## src/rtl/load_store_unit.sv

```systemverilog
// load_store_unit: RISC-V LB/LH/LW/LBU/LHU/SB/SH/SW unit over a word-wide memory; define LSU_BOUNDS_CHECK_EN to flag addresses beyond DEPTH
module load_store_unit #(
  parameter int DEPTH = 1024,
  parameter int AW = 32
) (
  input  logic          clk,
  input  logic          reset,
  input  logic          req_valid,
  output logic          req_ready,
  input  logic          req_we,
  input  logic [2:0]    req_funct3,
  input  logic [31:0]   req_addr,
  input  logic [31:0]   req_wdata,
  output logic          resp_valid,
  input  logic          resp_ready,
  output logic [31:0]   resp_rdata,
  output logic          resp_err,
  output logic          mem_read,
  output logic          mem_write,
  output logic [AW-1:0] mem_addr,
  output logic [31:0]   mem_wdata,
  input  logic [31:0]   mem_rdata
);
  typedef enum logic [2:0] {IDLE, RD, RMW_RD, WR, RESP} state_t;
  state_t state, state_n;
  logic [31:0] addr_q, wbuf, ld_val, merged;
  logic [2:0]  f3_q;
  logic [15:0] lane_h;
  logic [7:0]  lane_b;
  logic        err, oob, sgn;
`ifdef LSU_BOUNDS_CHECK_EN
  localparam bit BOUNDS = 1'b1;
`else
  localparam bit BOUNDS = 1'b0;
`endif
  assign oob = BOUNDS && ({2'b00, req_addr[31:2]} >= 32'(DEPTH));
  assign err = req_funct3 == 3'b011 || req_funct3[2:1] == 2'b11 || (req_we && req_funct3[2]) ||
               (req_funct3[1:0] == 2'b01 && req_addr[0]) ||
               (req_funct3[1:0] == 2'b10 && req_addr[1:0] != 2'b00) || oob;
  assign req_ready  = state == IDLE;
  assign resp_valid = state == RESP;
  assign mem_read   = !reset && (state == RD || state == RMW_RD);
  assign mem_write  = !reset && state == WR;
  assign mem_addr   = AW'(addr_q[31:2]);
  assign mem_wdata  = wbuf;
  assign lane_b     = mem_rdata[{addr_q[1:0], 3'b000} +: 8];
  assign lane_h     = addr_q[1] ? mem_rdata[31:16] : mem_rdata[15:0];
  assign sgn        = !f3_q[2];
  // Lane extraction with sign/zero extension for loads
  always_comb begin
    ld_val = f3_q[1:0] == 2'b10 ? mem_rdata :
             f3_q[0] ? {{16{sgn & lane_h[15]}}, lane_h} : {{24{sgn & lane_b[7]}}, lane_b};
  end
  // Splice the buffered store byte/halfword into the word read back from memory
  always_comb begin
    merged = mem_rdata;
    if (f3_q[0]) merged[{addr_q[1], 4'b0000} +: 16] = wbuf[15:0];
    else merged[{addr_q[1:0], 3'b000} +: 8] = wbuf[7:0];
  end
  // Next-state decode; errors skip memory entirely, sub-word stores take the read-modify-write path
  always_comb begin
    state_n = state;
    case (state)
      IDLE:    state_n = !req_valid ? IDLE : err ? RESP : !req_we ? RD : req_funct3[1:0] == 2'b10 ? WR : RMW_RD;
      RD:      state_n = RESP;
      RMW_RD:  state_n = WR;
      WR:      state_n = RESP;
      RESP:    state_n = resp_ready ? IDLE : RESP;
      default: state_n = IDLE;
    endcase
  end
  // State, request latches, write buffer and registered response
  always_ff @(posedge clk) begin
    if (reset) begin
      state      <= IDLE;
      addr_q     <= '0;
      f3_q       <= '0;
      wbuf       <= '0;
      resp_rdata <= '0;
      resp_err   <= 1'b0;
    end else begin
      state <= state_n;
      if (state == IDLE && req_valid) begin
        addr_q     <= req_addr;
        f3_q       <= req_funct3;
        wbuf       <= req_wdata;
        resp_rdata <= '0;
        resp_err   <= err;
      end
      if (state == RD) resp_rdata <= ld_val;
      if (state == RMW_RD) wbuf <= merged;
    end
  end
endmodule

```

## config.mk

```make
export PLATFORM = asap7
export DESIGN_NAME = load_store_unit
export DESIGN_NICKNAME = d
export VERILOG_FILES = /design/src/rtl/load_store_unit.sv
export SDC_FILE = /design/constraint.sdc
export NUM_CORES = 1
export LEC_CHECK = 0
export BUFFER_PORTS_ARGS = -buffer_cell BUFx3_ASAP7_75t_R
export CAP_MARGIN = 15
export CORE_MARGIN = 2.5
export CORE_UTILIZATION = 25
export CORNER = WC
export CTS_CLUSTER_DIAMETER = 8
export DETAILED_ROUTE_END_ITERATION = 12
export SYNTH_ARGS = -nofsm -noshare
export SYNTH_HDL_FRONTEND = slang
export SYNTH_SLANG_ARGS = --single-unit
```

## constraint.sdc

```tcl
# times in ps, capacitances in fF
create_clock -name clk -period 700 [get_ports clk]
set_input_delay 210 -clock clk [delete_from_list [all_inputs] [get_ports clk]]
set_output_delay 210 -clock clk [all_outputs]
set_load 1 [all_outputs]
```

==> summary.md, run 1 <==
| Metric | Value |
|---|---|
| Largest area contributor in the netlist | `DFFHQNx1` |
| Max-cap violations | `0` |
| CTS tree | `built` |
| Final nets | `1003` |
| Total congestion overflow | `0` |
| Max clock buf depth | `2` |
| Total Wirelength | `3040 µm` |
| Ys flop type | `DFFHQNx1` |
| Final core utilization | `29.7%` |
| Ratio of cells with drive above 1 in the final layout | `48.3%` |
| CP max-delay cell | `DFFHQNx1` |
| Syn. warnings | `1` |
| Post-DRT Antenna Nets | `0` |
| Slew HR | `15.9%` |
| FF+latch area | `30.0 µm²` |
| Via density | `7.10` |
| Top-area cell type share of the netlist area | `32.5%` |
| Num ports | `205` |
| DRC viols | `0` |
| Vias | `7413` |
| Vias in the first global route | `6654` |
| Die width | `24.2 µm` |
| CTS Sinks | `103` |
| Die height | `24.2 µm` |
| Sequential area share after synthesis | `32.5%` |
| H-tree Lvls | `3` |
| Max Clock Skew | `9.61 ps` |
| First DRT Iteration DRCs | `255` |
| Largest net degree at the start of global routing | `86` |
| Status | `complete, no violations` |
| CP required | `490 ps` |
| Core area | `362 µm²` |
| Worst-Skew Late Latency | `101 ps` |
| Setup TNS | `0 ps` |
| Pre-CTS setup slack | `133 ps` |
| Critical Path Sink Type | `output pin` |
| Peak supply drop | `1250 µV` |
| Avg WL per Cell | `2.92 µm` |
| Initial Util | `25.5%` |
| Mapped Area | `92.4 µm²` |
| Critical Path AT | `453 ps` |
| Setup crit start kind | `flop` |
| Seq cells post-synth | `103` |
| HP Class | `flop to flop` |
| Hold Slack | `95.2 ps` |
| Crit Path Class | `flop to output pin` |
| Final hold violation count | `0` |
| Tmin final | `663 ps` |
| Area Overhead vs Synth | `16.4%` |
| Post-DP HPWL | `2420 µm` |
| DIE AREA | `587 µm²` |
| Hold buffer count at cts | `0` |
| Syn Area/Cell | `0.115 µm²` |
| F_max | `1510 MHz` |
| Row cnt | `70` |
| Final Max Slew Viols | `0` |
| CP peak stage delay | `119 ps` |
| WP buf/inv | `2` |
| RSZ-0062 raised after global routing | `no` |
| CP top delay family | `flip-flops` |
| Final Total Pwr | `0.397 mW` |
| Area contributors post-synth | `DFFHQNx1, BUFx2, OA211x2` |
| # diodes | `0` |
| Worst Slack Setup Final | `37.3 ps` |
| Asr flop ratio synth | `0%` |
| Period utilization | `94.7%` |
| Placer congestion estimate | `0.557` |
| CP max FO | `12` |
| CTS buffer count | `9` |
| Cells after Synth | `806` |
| P_leak | `1440 nW` |
| Pwr dens | `3690 nW/µm²` |
| Fill count | `1772` |
| 1st-pass router iterations | `4` |
| Total track usage | `6.07%` |
| CTS clk-pin slew, worst paths | `46 ps` |
| Clock root cell | `BUFx4` |
| Final setup fails | `0` |
| Post-synthesis cell type count | `32` |
| Multi-input gate area | `46.5 µm²` |
| IO buf count | `202` |
| Actual slew at the worst max-slew pin | `269 ps` |
| Global-route wire length before repair | `4320 µm` |
| CP cell instances | `INVx1 -> AND2x2 -> OA21x2 -> BUFx3` |
| Resized cells post-CTS | `0` |
| Setup bufs post-CTS | `0` |
per-layer routing:
metal	global-route usage, %	vias up	wire length (µm)
M1	-	2856	-
M2	12.9	3937	1140
M3	10.7	473	1290
M4	3.35	145	358
M5	3.12	2	262
M6	0	0	0
M7	0	-	0
per-stage QoR:
stage                     cell area [µm²]  instances
after floorplan                      92.4        807
final                                 108       1044
after global routing                  108       1044
after CTS                             108       1044
after detailed placement              105       1028
after global placement                105       1028
flip-flops by register name, summed over array words and instances, names as in the netlist:
register	cells
resp_err	1
resp_rdata	32
addr_q	32
f3_q	3
mem_wdata	32
state	3
cells in the final DEF, fill, tap and decap left out, drive strengths merged:
| cell type | n |
|---|---|
| AOI22 | 1 |
| NOR2 | 36 |
| AO22 | 15 |
| TIELO | 2 |
| AO21 | 58 |
| INV | 129 |
| AO31 | 7 |
| DFFHQN | 103 |
| NAND3 | 1 |
| OR3 | 4 |
| BUF | 230 |
| OAI21 | 10 |
| OA211 | 71 |
| AND2 | 23 |
| OA21 | 55 |
| OR2 | 44 |
| AND4 | 1 |
| AO221 | 15 |
| AND3 | 12 |
| NAND2 | 25 |
| OA33 | 1 |
| OR4 | 2 |
| OAI22 | 8 |
| AOI21 | 19 |
| AO32 | 32 |
path summary, 6_finish.rpt:
kind / slack, ps / from / cells after the start / endpoint
worst max-delay path: 37 / state[1]$_SDFF_PP0_ / 4 / mem_read
worst min-delay path: 95 / resp_rdata[5]$_SDFFE_PP0P_ / 2 / resp_rdata[5]$_SDFFE_PP0P_
worst max register to register: 165 / addr_q[1]$_SDFFE_PP0P_ / 6 / resp_rdata[22]$_SDFFE_PP0P_
worst min register to register: 95 / resp_rdata[5]$_SDFFE_PP0P_ / 2 / resp_rdata[5]$_SDFFE_PP0P_
kinds of logic (layout without fill, tap and decap cells):
family,Yosys count,count (layout),share of synthesized area [%]
AOI/OAI and AO/OA,292,292,36.1
buffers and inverters,262,359,17.2
DFF,103,103,32.5
other,1,2,0.0473
and+or+nand+nor,148,148,14.2
cells in the mapped netlist (2+ instances only):
library cell and instances:
OR4x1 2, OR2x2 44, AO21x1 57, INVx1 126
INVx2 2, AO31x2 7, AND2x2 23, AND3x1 12
NOR2x1 36, AOI21x1 19, OA211x2 71, AO221x1 15
OA21x2 55, OAI22x1 8, OAI21x1 10, BUFx3 10
AO22x1 15, DFFHQNx1 103, AO32x1 32, OR3x1 4
BUFx2 121, NAND2x1 24
worst min-delay path: cells and delay by family (launching register included):
family	cells	cell delay [ps]
AOI/OAI and AO/OA	1	30
buffers and inverters	1	15
DFF	1	78
cell type report:
cell class                 instances  area share [%]
multi-input combinational        440            43.2
clock inverter                     1          0.0949
tie                                2          0.0813
clock buffer                      15            2.22
inverter                         128            5.26
tap                              140            3.80
sequential                       103            27.9
timing repair buffer             215            17.4
report_power, final:
group	switching [mW]	internal (mW)
sequential	0.00920	0.154
clock	0.0484	0.0538
combinational	0.0627	0.0672
(Power assumes the default switching activity.)
==> inputs of run 2 (changes only) <==
CTS_BUF_LIST = BUFx2_ASAP7_75t_R   (was not set)
clock period = 851 ps   (was 700 ps; I/O delays follow)
==> run 2 against run 1 <==
Against the previous run: routed wire length down 0.66%; global-route usage about the same; non-clock buffer count down 5; sequential cell count unchanged; utilization down 0.51 points; first-iteration DRC count down 17%; largest cell class unchanged.
==> summary.md, run 2 (synthesis gave the netlist of run 1 again) <==
| Metric | Value |
|---|---|
| Final hold violation count | `0 (unchanged)` |
| RSZ-0062 raised after global routing | `no (unchanged)` |
| P_leak | `1400 nW (was 1440 nW)` |
| Die height | `24.2 µm (unchanged)` |
| Crit Path Class | `flop to output pin (unchanged)` |
| Final nets | `998 (was 1003)` |
| HP Class | `flop to flop (unchanged)` |
| CTS buffer count | `9 (unchanged)` |
| DIE AREA | `587 µm² (unchanged)` |
| Setup bufs post-CTS | `0 (unchanged)` |
| Setup crit start kind | `flop (unchanged)` |
| CP required | `596 ps (was 490 ps)` |
| Final Total Pwr | `0.291 mW (was 0.397 mW)` |
| IO buf count | `202 (unchanged)` |
| Max clock buf depth | `2 (unchanged)` |
| Largest net degree at the start of global routing | `59 (was 86)` |
| Worst-Skew Late Latency | `110 ps (was 101 ps)` |
| Hold buffer count at cts | `0 (unchanged)` |
| Post-route cell area | `106 µm² (was 108 µm²)` |
| Placed cell count | `1023 (was 1028)` |
| Post-DRT Antenna Nets | `0 (unchanged)` |
| Total congestion overflow | `0 (unchanged)` |
| Dpl cell area | `105 µm² (about the same)` |
| Area Overhead vs Synth | `14.4% (was 16.4%)` |
| Fill count | `1786 (was 1772)` |
| Core area | `362 µm² (unchanged)` |
| F_max | `1360 MHz` |
| Critical Path Sink Type | `output pin (unchanged)` |
| CTS clk-pin slew, worst paths | `77 ps (was 46 ps)` |
| FF+latch area | `30.0 µm² (unchanged)` |
| Slew HR | `10.0% (was 15.9%)` |
| Resized cells post-CTS | `0 (unchanged)` |
| 1st-pass router iterations | `4 (unchanged)` |
| Via density | `7.09 (was 7.10)` |
| First DRT Iteration DRCs | `212 (was 255)` |
| CTS tree | `built (unchanged)` |
| Final cell count without fillers | `1038 (was 1044)` |
| CTS Sinks | `103 (unchanged)` |
| H-tree Lvls | `3 (unchanged)` |
| Vias | `7358 (was 7413)` |
| Multi-input gate area | `46.5 µm² (unchanged)` |
| Row cnt | `70 (unchanged)` |
| DRC viols | `0 (unchanged)` |
| Global-route wire length before repair | `4270 µm (was 4320 µm)` |
| Total Wirelength | `3020 µm (was 3040 µm)` |
| Die width | `24.2 µm (unchanged)` |
| # diodes | `0 (unchanged)` |
| Placer congestion estimate | `0.560 (was 0.557)` |
| Most common cell after layout, fill and taps aside | `BUFx3 (unchanged)` |
| Final Max Slew Viols | `0 (unchanged)` |
| Max-cap violations | `0 (unchanged)` |
| Avg WL per Cell | `2.91 µm (was 2.92 µm)` |
| Final setup fails | `0 (unchanged)` |
| Hold Slack | `93.1 ps (was 95.2 ps)` |
| Total track usage | `6.03% (was 6.07%)` |
| Clock root cell | `BUFx2 (was BUFx4)` |
| Max Clock Skew | `10.7 ps (was 9.61 ps)` |
| Vias in the first global route | `6619 (was 6654)` |
| Pre-CTS setup slack | `153 ps (was 133 ps)` |
| CP peak stage delay | `130 ps (was 119 ps)` |
| Worst Slack Setup Final | `116 ps (was 37.3 ps)` |
| Actual slew at the worst max-slew pin | `288 ps (was 269 ps)` |
| Pwr dens | `2760 nW/µm² (was 3690 nW/µm²)` |
| Post-DP HPWL | `2430 µm (was 2420 µm)` |
| Critical Path AT | `479 ps (was 453 ps)` |
| Most frequent cells in the layout | `BUFx3, INVx1, DFFHQNx1 (unchanged)` |
| CP cell instances | `INVx1 -> AND2x2 -> OA21x2 -> BUFx3 (unchanged)` |
| Final core utilization | `29.2% (was 29.7%)` |
| Period utilization | `86.3%` |
| Initial Util | `25.5% (unchanged)` |
| Peak supply drop | `981 µV (was 1250 µV)` |
| CP max-delay cell | `DFFHQNx1 (unchanged)` |
| CP max FO | `12 (unchanged)` |
| Num ports | `205 (unchanged)` |
| Setup TNS | `0 ps (unchanged)` |
| Ratio of cells with drive above 1 in the final layout | `48.0% (was 48.3%)` |
| Tmin final | `735 ps` |
| Status | `complete, no violations (unchanged)` |
-- run 2: worst paths after layout --
kind / end / start / cells past startpoint / slack, ps
worst max-delay path: mem_read / state[1]$_SDFF_PP0_ / 4 / 116
worst min-delay path: resp_rdata[3]$_SDFFE_PP0P_ / resp_rdata[3]$_SDFFE_PP0P_ / 2 / 93
worst min register to register: resp_rdata[3]$_SDFFE_PP0P_ / resp_rdata[3]$_SDFFE_PP0P_ / 2 / 93
worst max register to register: resp_rdata[17]$_SDFFE_PP0P_ / addr_q[1]$_SDFFE_PP0P_ / 5 / 287
-- run 2: layer usage --
layer  wire (µm)  track usage, %  vias up
M1             -               -     2845
M2          1080            12.3     3867
M3          1260            10.4      478
M4           377            3.57      164
M5           306            3.58        4
M6             0               0        0
M7             0               0        -
-- run 2: area by class of cell --
cell class | instances | area share [%]
clock buffers | 11 | 0.759
clock inverters | 4 | 0.262
inverters | 128 | 5.35
multi-input cells | 440 | 44.0
flip-flops and latches | 103 | 28.4
well taps | 140 | 3.86
tie cells | 2 | 0.0828
repair buffers | 210 | 17.3
-- run 2: worst max-delay path: cells and delay by family, from the launching register on --
family / cells / cell delay (ps)
AO/OA/AOI/OAI: 1 / 49
flip-flops: 1 / 130
buffers and inverters: 2 / 110
AND/OR/NAND/NOR: 1 / 77
-- run 2: report_power, final --
part | switching [mW] | total (mW) | internal [mW]
combinational | 0.0512 | 0.107 | 0.0546
sequential | 0.00763 | 0.135 | 0.127
clock | 0.0376 | 0.0492 | 0.0117
total | 0.0964 | 0.291 | 0.193
==> inputs of run 3 (changes only) <==
CORE_UTILIZATION = 50   (was 25)
GPL_TIMING_DRIVEN = 0   (was not set)
PLACE_DENSITY = 0.78   (was not set)
SKIP_CTS_REPAIR_TIMING = 1   (was not set)
==> run 3 against run 2 <==
Against the previous run: sequential cell count unchanged; clock skew is 3.2 ps higher; global-route usage up 3.2 points; critical path depth rose by 2; utilization grew 35 points; register-to-register slack improved by 91 ps.
==> summary.md, run 3 (synthesis gave the netlist of run 1 again) <==
| Metric | Value |
|---|---|
| DIE AREA | `346 µm² (was 587 µm²)` |
| H-tree Lvls | `3 (unchanged)` |
| Critical Path AT | `501 ps (was 479 ps)` |
| Placer congestion estimate | `0.608 (was 0.560)` |
| F_max | `1320 MHz (was 1360 MHz)` |
| Die height | `18.6 µm (was 24.2 µm)` |
| Total congestion overflow | `0 (unchanged)` |
| Pwr dens | `2720 nW/µm² (was 2760 nW/µm²)` |
| Via density | `6.91 (was 7.09)` |
| Num ports | `205 (unchanged)` |
| Largest net degree at the start of global routing | `18 (was 59)` |
| Post-route cell area | `114 µm² (was 106 µm²)` |
| CTS tree | `built (unchanged)` |
| Core area | `179 µm² (was 362 µm²)` |
| Initial Util | `51.5% (was 25.5%)` |
| Most frequent cells in the layout | `BUFx3, BUFx2, INVx1 (was BUFx3, INVx1, DFFHQNx1)` |
| M4 WL post-DR | `423 µm (was 377 µm)` |
| Peak supply drop | `865 µV (was 981 µV)` |
| CP cell instances | `BUFx3 -> INVx1 -> BUFx2 -> BUFx2 -> OA21x2 -> BUFx3 (was INVx1 -> AND2x2 -> OA21x2 -> BUFx3)` |
| CP max FO | `10 (was 12)` |
| WP buf/inv | `5 (was 2)` |
| Tmin final | `756 ps (was 735 ps)` |
| CTS buffer count | `9 (unchanged)` |
| Critical Path Sink Type | `output pin (unchanged)` |
| Vias in the first global route | `7002 (was 6619)` |
| Final nets | `1124 (was 998)` |
| Ratio of cells with drive above 1 in the final layout | `54.3% (was 48.0%)` |
| Global-route wire length before repair | `3970 µm (was 4270 µm)` |
| CP top delay family | `buffers and inverters (was flip-flops)` |
| First DRT Iteration DRCs | `265 (was 212)` |
| 1st-pass router iterations | `4 (unchanged)` |
| Period utilization | `88.9% (was 86.3%)` |
| Setup crit start kind | `primary input (was flop)` |
| Final hold violation count | `0 (unchanged)` |
| P_leak | `1600 nW (was 1400 nW)` |
| Die width | `18.6 µm (was 24.2 µm)` |
| Avg WL per Cell | `2.43 µm (was 2.91 µm)` |
| Area Overhead vs Synth | `23.8% (was 14.4%)` |
| Multi-input gate area | `46.5 µm² (unchanged)` |
| Worst-Skew Late Latency | `112 ps (was 110 ps)` |
| Total Wirelength | `2730 µm (was 3020 µm)` |
| CTS Sinks | `103 (unchanged)` |
| Slew HR | `52.5% (was 10.0%)` |
| Crit Path Class | `primary input to output pin (was flop to output pin)` |
| Final Max Slew Viols | `0 (unchanged)` |
| Final Total Pwr | `0.311 mW (was 0.291 mW)` |
| RSZ-0062 raised after global routing | `no (unchanged)` |
| CP max-delay cell | `BUFx2 (was DFFHQNx1)` |
| Final setup fails | `0 (unchanged)` |
| Routed length on M2 | `917 µm (was 1080 µm)` |
| IO buf count | `202 (unchanged)` |
| Row cnt | `49 (was 70)` |
| Vias | `7759 (was 7358)` |
| Max-cap violations | `0 (unchanged)` |
| Post-DRT Antenna Nets | `0 (unchanged)` |
| Fill count | `1091 (was 1786)` |
| Actual slew at the worst max-slew pin | `152 ps (was 288 ps)` |
| CTS clk-pin slew, worst paths | `77 ps (about the same)` |
| DRC viols | `0 (unchanged)` |
| Max Clock Skew | `13.8 ps (was 10.7 ps)` |
| Post-DP HPWL | `2260 µm (was 2430 µm)` |
| HP Class | `flop to flop (unchanged)` |
| Setup TNS | `0 ps (unchanged)` |
| CP required | `596 ps (about the same)` |
| CP peak stage delay | `60 ps (was 130 ps)` |
| Reg2Reg Setup Slack | `378 ps (was 287 ps)` |
| Dpl cell area | `113 µm² (was 105 µm²)` |
| Status | `complete, no violations (unchanged)` |
| FF+latch area | `30.0 µm² (unchanged)` |
| Max clock buf depth | `2 (unchanged)` |
| # diodes | `0 (unchanged)` |
| Most common cell after layout, fill and taps aside | `BUFx3 (unchanged)` |
| Clock root cell | `BUFx2 (unchanged)` |
| Total track usage | `9.25% (was 6.03%)` |
| Hold Slack | `98.3 ps (was 93.1 ps)` |
| Wire length on M3 | `1150 µm (was 1260 µm)` |
==> run 3: power breakdown <==
part           switching (mW)  leakage (nW)  internal (mW)
combinational          0.0557          1300         0.0664
clock                  0.0403          18.6         0.0129
sequential            0.00675           277          0.127
==> run 3: worst paths after layout <==
kind,from,endpoint,cells past startpoint
max reg2reg,f3_q[0]$_SDFFE_PP0P_,mem_wdata[14]$_SDFFE_PP0P_,6
min reg2reg,resp_rdata[10]$_SDFFE_PP0P_,resp_rdata[10]$_SDFFE_PP0P_,2
min,resp_rdata[10]$_SDFFE_PP0P_,resp_rdata[10]$_SDFFE_PP0P_,2
max,reset,mem_read,6
==> run 3: area by class of cell <==
class / instances / share of cell area [%]
multi-input combinational: 440 / 40.6
sequential: 103 / 26.2
timing repair buffer: 202 / 15.4
buffer: 134 / 8.93
inverter: 128 / 4.92
tap: 98 / 2.50
clock buffer: 10 / 0.637
clock inverter: 6 / 0.637
tie: 2 / 0.0765
==> run 3: metal layers <==
layer,vias up,GRT usage [%],share of wire (%)
M1,3098,-,-
M2,3881,18.8,34
M3,623,16.6,42
M4,155,5.38,16
M5,2,4.93,8.6
M6,0,0,0
M7,-,0,0
==> run 3: through the flow <==
step	utilization, %	setup WS (ps)	instances
after floorplan	-	187	807
after global placement	63.0	93.4	1107
after detailed placement	63.0	92.6	1107
after CTS	63.8	92.2	1123
after global routing	63.8	78.4	1123
final	63.8	94.8	1123
==> run 3: worst register-to-register path, delay by kind of cell (launching register included) <==
| kind | cells | stage delay, ps |
|---|---|---|
| AO/OA/AOI/OAI | 3 | 153 |
| buffers and inverters | 2 | 109 |
| flip-flops | 1 | 124 |
| AND/OR/NAND/NOR | 1 | 67 |
